[config.mk]
export PLATFORM = ihp-sg13g2
export DESIGN_NAME = alu_req_driver
export DESIGN_NICKNAME = d
export VERILOG_FILES = /design/src/rtl/alu_req_driver.sv
export SDC_FILE = /design/constraint.sdc
export NUM_CORES = 1
export LEC_CHECK = 0
export BUFFER_PORTS_ARGS = -buffer_cell sg13g2_buf_2
export CAP_MARGIN = 20
export CORE_ASPECT_RATIO = 0.5
export CORE_UTILIZATION = 30
export CTS_CLUSTER_DIAMETER = 40
export DETAILED_ROUTE_END_ITERATION = 6
export PLACE_DENSITY = 0.48
export SYNTH_ARGS = -nofsm -noshare
export SYNTH_HDL_FRONTEND = slang
export SYNTH_SLANG_ARGS = --single-unit
[constraint.sdc]
create_clock -name clk -period 1.1 [get_ports clk]
set_input_delay 0.275 -clock clk [delete_from_list [all_inputs] [get_ports clk]]
set_output_delay 0.275 -clock clk [all_outputs]
set_load 0.01 [all_outputs]
[src/rtl/alu_req_driver.sv]
// alu_req_driver
// Issuing side of the registered 4-bit ALU. Accepts one command at a time on
// a valid/ready request port, drives it into the ALU, waits LAT cycles for the
// registered result, then returns result/carry/opcode on a valid/ready
// response port. Also counts completed response handshakes.
//
// state | meaning
// ------+-----------------------------------------------------------
// IDLE  | ready for a new command (req_ready = 1)
// DRIVE | alu_* driven, ALU samples them on the edge leaving DRIVE
// WAIT  | counting down LAT cycles for the ALU result
// RESP  | response held on rsp_* until rsp_ready
//
// Ports:
//   clk, rst                         clock, async active-high reset
//   req_valid/req_ready              request handshake
//   req_op/req_a/req_b               command fields
//   alu_op/alu_a/alu_b               registered command to the ALU
//   alu_result/alu_out               ALU result and carry/borrow bit
//   rsp_valid/rsp_ready              response handshake
//   rsp_result/rsp_carry/rsp_op      captured response
//   busy                             state != IDLE
//   txn_cnt                          completed responses, modulo 2^CNT_W
module alu_req_driver #(
    parameter int LAT   = 1,
    parameter int CNT_W = 8
) (
    input  logic             clk,
    input  logic             rst,
    input  logic             req_valid,
    output logic             req_ready,
    input  logic [2:0]       req_op,
    input  logic [3:0]       req_a,
    input  logic [3:0]       req_b,
    output logic [2:0]       alu_op,
    output logic [3:0]       alu_a,
    output logic [3:0]       alu_b,
    input  logic [3:0]       alu_result,
    input  logic             alu_out,
    output logic             rsp_valid,
    input  logic             rsp_ready,
    output logic [3:0]       rsp_result,
    output logic             rsp_carry,
    output logic [2:0]       rsp_op,
    output logic             busy,
    output logic [CNT_W-1:0] txn_cnt
);

    typedef enum logic [1:0] {
        IDLE  = 2'd0,
        DRIVE = 2'd1,
        WAIT  = 2'd2,
        RESP  = 2'd3
    } state_t;

    localparam logic [3:0] WAIT_LOAD = 4'(LAT - 1);

    state_t     state;
    state_t     state_nxt;
    logic [3:0] wait_cnt;
    logic       accept;
    logic       capture;
    logic       rsp_hs;

    assign accept  = (state == IDLE) && req_valid;
    assign capture = (state == WAIT) && (wait_cnt == 4'd0);
    assign rsp_hs  = (state == RESP) && rsp_ready;

    always_ff @(posedge clk or posedge rst) begin
        if (rst) begin
            state <= IDLE;
        end else begin
            state <= state_nxt;
        end
    end

    always_comb begin
        state_nxt = state;
        req_ready = 1'b0;
        rsp_valid = 1'b0;
        busy      = 1'b1;
        case (state)
            IDLE: begin
                req_ready = 1'b1;
                busy      = 1'b0;
                if (req_valid) begin
                    state_nxt = DRIVE;
                end
            end
            DRIVE: begin
                state_nxt = WAIT;
            end
            WAIT: begin
                if (wait_cnt == 4'd0) begin
                    state_nxt = RESP;
                end
            end
            RESP: begin
                rsp_valid = 1'b1;
                if (rsp_ready) begin
                    state_nxt = IDLE;
                end
            end
            default: begin
                state_nxt = IDLE;
            end
        endcase
    end

    always_ff @(posedge clk or posedge rst) begin
        if (rst) begin
            wait_cnt   <= 4'd0;
            alu_op     <= 3'd0;
            alu_a      <= 4'd0;
            alu_b      <= 4'd0;
            rsp_result <= 4'd0;
            rsp_carry  <= 1'b0;
            rsp_op     <= 3'd0;
            txn_cnt    <= '0;
        end else begin
            // alu_* hold the last issued command; they are only ever
            // overwritten by the next accepted request.
            if (accept) begin
                alu_op <= req_op;
                alu_a  <= req_a;
                alu_b  <= req_b;
                rsp_op <= req_op;
            end
            if (state == DRIVE) begin
                wait_cnt <= WAIT_LOAD;
            end else if ((state == WAIT) && (wait_cnt != 4'd0)) begin
                wait_cnt <= wait_cnt - 4'd1;
            end
            if (capture) begin
                rsp_result <= alu_result;
                // carry is only meaningful for add/sub
                rsp_carry  <= (rsp_op == 3'b000 || rsp_op == 3'b001) ? alu_out : 1'b0;
            end
            if (rsp_hs) begin
                txn_cnt <= txn_cnt + CNT_W'(1);
            end
        end
    end

endmodule

# --- After elaboration in Yosys (flattened, before gate mapping) ---
# Cells that the tools add are included.
classes:
  addsub: 2
  eq_ne: 7
  mux: 10
  reduce_logical: 11
op_table:
  columns: ["cell", "n"]
  rows:
  - ["$add A8 B1 Y8 const B", 1]
  - ["$mux W4", 2]
  - ["$pmux W2 S4", 1]
  - ["$mux W2", 3]
  - ["$ne A2 B2 Y1 const B", 3]
  - ["$eq A2 B2 Y1 const B", 2]
  - ["$logic_and A1 B1 Y1", 4]
  - ["$logic_not A4 Y1", 1]
  - ["$mux W1", 4]
  - ["$reduce_bool A4 Y1", 1]
  - ["$sub A4 B1 Y4 const B", 1]
  - ["$eq A3 B1 Y1 const B", 1]
  - ["$logic_not A3 Y1", 1]
  - ["$reduce_and A3 Y1", 1]
  - ["$eq A2 B1 Y1 const B", 1]
  - ["$logic_not A2 Y1", 1]
  - ["$reduce_bool A2 Y1", 1]
  - ["$logic_or A1 B1 Y1", 1]
totals:
  regBits: 30
  in_bits: 20
  output_inout_bits: 30

# --- Depth between registers and ports, before layout ---
# Gate-level depths: netlist (run 1).
logic_depth:
  ltp_word: 4
  ltp_mapped: 5
  mapped_depth_nobuf: 3

# --- Least setup slack after synthesis (run 1) ---
# No wires, ideal clock.
synth_path:
  path_kind: "reg2reg"
  start: "reg state[1]"
  end: "reg rsp_carry"
  t_arrival_ns: 0.783
  slack_ns: 0.195
  path_stages_with_launch: 6
  n_path_buf: 2
  period_less_slack_ns: 0.905
  path_cell_list: "dfrbpq_1 > buf_8 > nor2b_1 > and3_1 > buf_2 > mux2_1"
synth_between:
  elab_chain_cells: 2
synth_lines:
  columns: ["element", "line", "source"]
  rows:
  - ["from (decl)", "58", "state_t state;"]
  - ["from (signal assigned)", "73", "state <= state_nxt;"]
  - ["$eq A2 B2 Y1", "66", "assign capture = (state == WAIT) && (wait_cnt == 4'd0);"]
  - ["$logic_and A1 B1 Y1", "66", null]
  - ["to (signal assigned)", "137", "rsp_carry <= (rsp_op == 3'b000 || rsp_op == 3'b001) ? alu_out : 1'b0;"]
  - ["to (decl)", "43", "output logic rsp_carry,"]
# No other way between the ends.
# A chain may end at the register's enable or synchronous reset.

# --- Worst setup path after layout (run 1) ---
layout_path:
  start: "reg state[0]"
  end: "out busy"
layout_between:
  elab_chain_cells: 2
layout_lines:
  columns: ["element", "line", "source"]
  rows:
  - ["$logic_not A2 Y1", "82", "case (state)"]
  - ["$mux W1", "82", null]
  - ["to (decl)", "45", "output logic busy,"]
# No other way between the ends.

==> results of run 1 <==
-- power by group through the flow --
stage                     clock network [mW]  registers (mW)  logic (mW)
after CTS                              0.579            2.24        1.07
final                                  0.559            2.24        1.08
after global routing                   0.633            2.29        1.19
after detailed placement                   0            2.25        1.06
after floorplan                            0            2.28       0.604
after global placement                     0            2.25        1.06
-- kinds of logic after synthesis --
family	count (synthesis)	synth area share (%)
buffers and inverters	13	5.23
AOI/OAI and AO/OA	6	2.57
muxes	16	12.1
DFF	30	61.4
and+or+nand+nor	37	13.8
xor gates and xnor gates	8	4.85
-- timing repair --
action                                  in CTS  in global routing
cloned                                       0                  0
resized for setup                            2                  6
endpoints found under the setup margin       1                  3
hold buffers                                 0                  0
-- critical path: stages (launching register included) --
cell and delay, ns:
dfrbpq_2 0.21, nor2_1 0.09, buf_2 0.11, inv_1 0.03
buf_2 0.08
-- worst max path at each step --
stage	slack, ns	cells after the start	to
after floorplan	0.1	1	alu_a[0]$_DFFE_PP0P_
final	0.08	4	busy
after CTS	0.01	3	rsp_valid
after global placement	0.13	3	rsp_carry$_DFFE_PP0P_
after global routing	0.001	4	busy
after detailed placement	0.11	3	rsp_result[2]$_DFFE_PP0P_
-- per-layer routing --
layer / track usage, % / wire, microns / vias to the layer above / share of wire, %
Metal3: 6.91 / 1940 / 2 / 45
Metal5: 0 / 0 / - / 0
Metal1: - / - / 519 / -
Metal4: 0 / 1 / 0 / 0.023
Metal2: 10.2 / 2410 / 399 / 55
-- registers in the layout, summed over array words and instances, names as in the netlist --
name	flops
txn_cnt	8
alu_b	4
alu_a	4
wait_cnt	4
rsp_result	4
rsp_op	3
state	2
rsp_carry	1
-- placed cells by master, fill, tap and decap left out, drive strengths merged, types with 6 or more instances in the layout --
cell,n
dfrbpq,30
nand2,6
mux2,16
nor3,6
buf,69
inv,8
nand3,6
nand2b,6
-- area by class of cell --
class	instances	share of cell area [%]
flip-flops and latches	30	49.1
inverters	6	1.09
clock buffers	9	4.35
multi-input cells	67	26.7
repair buffers	60	18.4
clock inverters	2	0.363
==> metrics, run 1 <==
Cell Area, Synth=2390 sq um; combinational power share=27.8%; die width=161 microns; Avg WL per Cell=25.0 microns; fin cells=174; Die Ht=98.2 microns; Post-Route Skew=0.00358 ns; fraction of layout cells with a size suffix above 1=37.9%; Max-slew headroom=90.7%; crit end category=output port; start point of the critical path=state[0]$_DFFE_PP0P_; status=finished clean; Core ar.=7610 sq um; first-pass GRT wire length=6910 microns; Reg clk slew, reported paths=0.04 ns; hold path depth=2; critical path type=reg2out; Slew @ Worst Pin=0.232 ns; DR iter-0 viols=12; Power Total=3.87 mW; post-route setup slack=0.0812 ns; Flop pwr share=57.8%; Startpoint Class=flip-flop; gr ovfl total=0; Clock Latency Late Sink=0.22 ns; final layout net count=194; H-tree depth=3; CTS sink cnt=30; Hold Fails Final Rpt=0; fin util=39.5%; Sw Ratio=23.2%; Critical Path RT=0.82 ns; Switching Power=0.898 mW; Fill cells=483; vias per cell=5.29; drc violations=0; Yosys top cell by area=dfrbpq_1; largest net degree at the start of global routing=9; Max clock buf depth=2; most frequent cells after synthesis=dfrbpq_1, mux2_1; Area contributors post-synth=dfrbpq_1, mux2_1, xnor2_1; setup repair bufs after CTS=0; internal power=2.98 mW; number of distinct library cells after synthesis=23; vias in the first global route=1,090; Initial Util=31.5%; n_taps=0; CTS tree=built; GRT Util Overall=4.16%; Rows=16; Routed WL=4360 microns; via count=920; fin crit share=92.6%; Pwr per Cell Area=1290 nW/um^2; clock period minus final worst setup slack=1.02 ns; RR Endpoint=rsp_result[1]$_DFFE_PP0P_; worst hold path startpoint=alu_result[3]; Leak=303 nW; P&R area growth vs syn=25.4%; Final Cell Area=3000 sq um; Synth Warn #=1; gpl congestion=0.516; Routed Antenna Nets=0; syn_nets=130; Synth top area share=61.4%; fmax=982 MHz; dpl ws=0.113 ns; Setup TNS=0 ns; Post-DP Area=2830 sq um; top_reg_cell synth=dfrbpq_1; max-fanout violation count=0; initial antenna violation count=0; # Max-Cap Violations=0; Final Slew Violations=0; unrepaired setup endpoints after global routing=false; multi-input logic area=800 sq um; clock share of power=14.4%; Seq. cell area=1470 sq um; count leader, synth=dfrbpq_1; Worst Path Max Fanout=5; Yosys reg bits=30; DP Wirelength=3390 microns; Die Area=15,800 sq um; antenna diode instance count=0; Worst Hold Endpoint=rsp_result[3]$_DFFE_PP0P_; Worst R2R Start=wait_cnt[0]$_DFFE_PP0P_; Ports=50; TritonCTS Buffers=9; Mapped Cells=110; Placed Cells=163; maximum vdd drop=9110 uV; # port buffers=49; endpoints failing setup=0; smallest hold slack=0.243 ns; CTS Root Cell=buf_4; Tightest Hold Check Type=in2reg; reg2reg path depth=3; 1st-pass router iterations=4; R2R Setup Slk=0.11 ns; Worst EP arrival=0.74 ns; Syn Area/Cell=21.8 sq um; sequential area share after synthesis=61.4%
No activity file was read; power rests on OpenSTA's default activity.
==> run 2: changes to the inputs <==
==> constraint.sdc (replaced) <==
create_clock -name clk -period 1.2 [get_ports clk]
set_input_delay 0.3 -clock clk [delete_from_list [all_inputs] [get_ports clk]]
set_output_delay 0.3 -clock clk [all_outputs]
set_load 0.01 [all_outputs]
==> run 2 against run 1 <==
  * Combinational power is 12% lower
  * Utilization decreased by 0.52 points
  * Flip-flop and latch count did not move
  * Highest routed layer is now Metal5
  * Wire length is 0.44% lower
  * Largest cell class unchanged
  * Worst hold slack gained 0.027 ns
==> metrics, run 2 (synthesis gave the netlist of run 1 again) <==
status=finished clean; unrepaired setup endpoints after global routing=false; clock period minus final worst setup slack=1.09 ns; critical path type=reg2out; # port buffers=49; Critical Path RT=0.90 ns; Reg clk slew, reported paths=0.04 ns; Tightest Hold Check Type=in2reg; smallest hold slack=0.270 ns; fin crit share=91.1%; Routed Antenna Nets=0; final layout net count=192; Metal3 WL=1900 microns; largest net degree at the start of global routing=9; Max-slew headroom=92.1%; CP max-delay cell=dfrbpq_1; Avg WL per Cell=25.2 microns; Worst Path Max Fanout=7; H-tree depth=3; Core ar.=7610 sq um; multi-input logic area=798 sq um; endpoints failing setup=0; WL Metal4=22 microns; combinational power share=27.1%; # hold bufs at CTS=0; Sw Ratio=23.5%; clock share of power=14.6%; setup repair bufs after CTS=0; Die Area=15,800 sq um; Post-Route Skew=0.00340 ns; CTS Root Cell=buf_4; vias per cell=5.23; Routed WL=4340 microns; crit end category=output port; Leak=301 nW; max reg flops=8; Startpoint Class=flip-flop; drc violations=0; Power Total=3.51 mW; dpl ws=0.197 ns; vias in the first global route=1,038; crit path cell chain=buf_2, and2_1, buf_2; Max clock buf depth=2; n_taps=0; fin util=38.9%; Pwr per Cell Area=1190 nW/um^2; Largest Register=txn_cnt; Setup TNS=0 ns; crit-path max cell delay=0.22 ns; CTS sink cnt=30; CP most frequent cell=buf_2; maximum vdd drop=7890 uV; most frequent cells in the layout=buf_2, dfrbpq_1, mux2_1, buf_4, inv_1; CTS tree=built; Switching Power=0.824 mW; Worst EP arrival=0.79 ns; wl on Metal2=2400 microns; Rows=16; 1st-pass router iterations=4; gpl congestion=0.527; antenna diode instance count=0; Initial Util=31.5%; TritonCTS Buffers=9; DR iter-0 viols=38; Hold Fails Final Rpt=0; Clock Latency Late Sink=0.22 ns; GRT Util Overall=4.19%; Final Slew Violations=0; DP Wirelength=3400 microns; max-fanout violation count=0; die width=161 microns; cts repair resizes=0; gr ovfl total=0; internal power=2.69 mW; Fill cells=494; P&R area growth vs syn=23.7%; most common cell after layout, fill and taps aside=buf_2; post-route setup slack=0.107 ns; initial antenna violation count=0; via count=899; Ports=50; Die Ht=98.2 microns; Slew @ Worst Pin=0.199 ns; # Max-Cap Violations=0; Flop pwr share=58.3%; Seq. cell area=1470 sq um; fraction of layout cells with a size suffix above 1=36.6%; first-pass GRT wire length=6980 microns; fmax=915 MHz
run 2: changes by cell type in the layout (fill, tap and decap cells not counted), moves of 2 or more:
cell,previous run,this run
dfrbpq_2,2,0
dfrbpq_1,28,30
buf_1,6,4
buf_2,52,54
run 2: through the flow:
stage               area (sq um)  instances
floorplan                   2390        110
global placement            2820        161
detailed placement          2820        161
CTS                         2960        172
global route                2960        172
finish                      2960        172
run 2: worst max-delay path, delay by kind of cell (launching register included):
family / cells / cell delay (ns)
buffers and inverters: 2 / 0.23
and+or+nand+nor: 1 / 0.13
DFF: 1 / 0.22
run 2: power groups by stage:
stage | logic (mW) | registers, mW | clock network [mW]
after floorplan | 0.553 | 2.09 | 0
after global placement | 0.968 | 2.06 | 0
after detailed placement | 0.970 | 2.06 | 0
after CTS | 0.969 | 2.05 | 0.532
after global routing | 1.05 | 2.09 | 0.578
final | 0.953 | 2.05 | 0.513
run 2: path summary, 6_finish.rpt:
path,start,to,slack [ns],depth (start not counted)
worst min register to register,txn_cnt[7]$_DFFE_PP0P_,txn_cnt[7]$_DFFE_PP0P_,0.28,1
min in group asynchronous,rst,rsp_result[2]$_DFFE_PP0P_,0.44,2
worst min-delay path,req_a[2],alu_a[2]$_DFFE_PP0P_,0.27,2
worst max register to register,wait_cnt[0]$_DFFE_PP0P_,rsp_result[2]$_DFFE_PP0P_,0.21,3
max in group asynchronous,rst,wait_cnt[2]$_DFFE_PP0P_,0.51,3
worst max-delay path,state[0]$_DFFE_PP0P_,rsp_valid,0.11,3
run 2: area by class of cell:
type | count | area share [%]
multi-input cells | 67 | 27.0
inverters | 6 | 1.10
clock inverters | 2 | 0.368
repair buffers | 58 | 17.5
clock buffers | 9 | 4.41
flip-flops and latches | 30 | 49.6
run 2: per-layer routing:
layer | track usage, % | vias up | part of all wire (%)
Metal1 | - | 519 | -
Metal2 | 10.3 | 374 | 55
Metal3 | 6.93 | 4 | 44
Metal4 | 0 | 2 | 0.51
Metal5 | 0 | - | 0.30
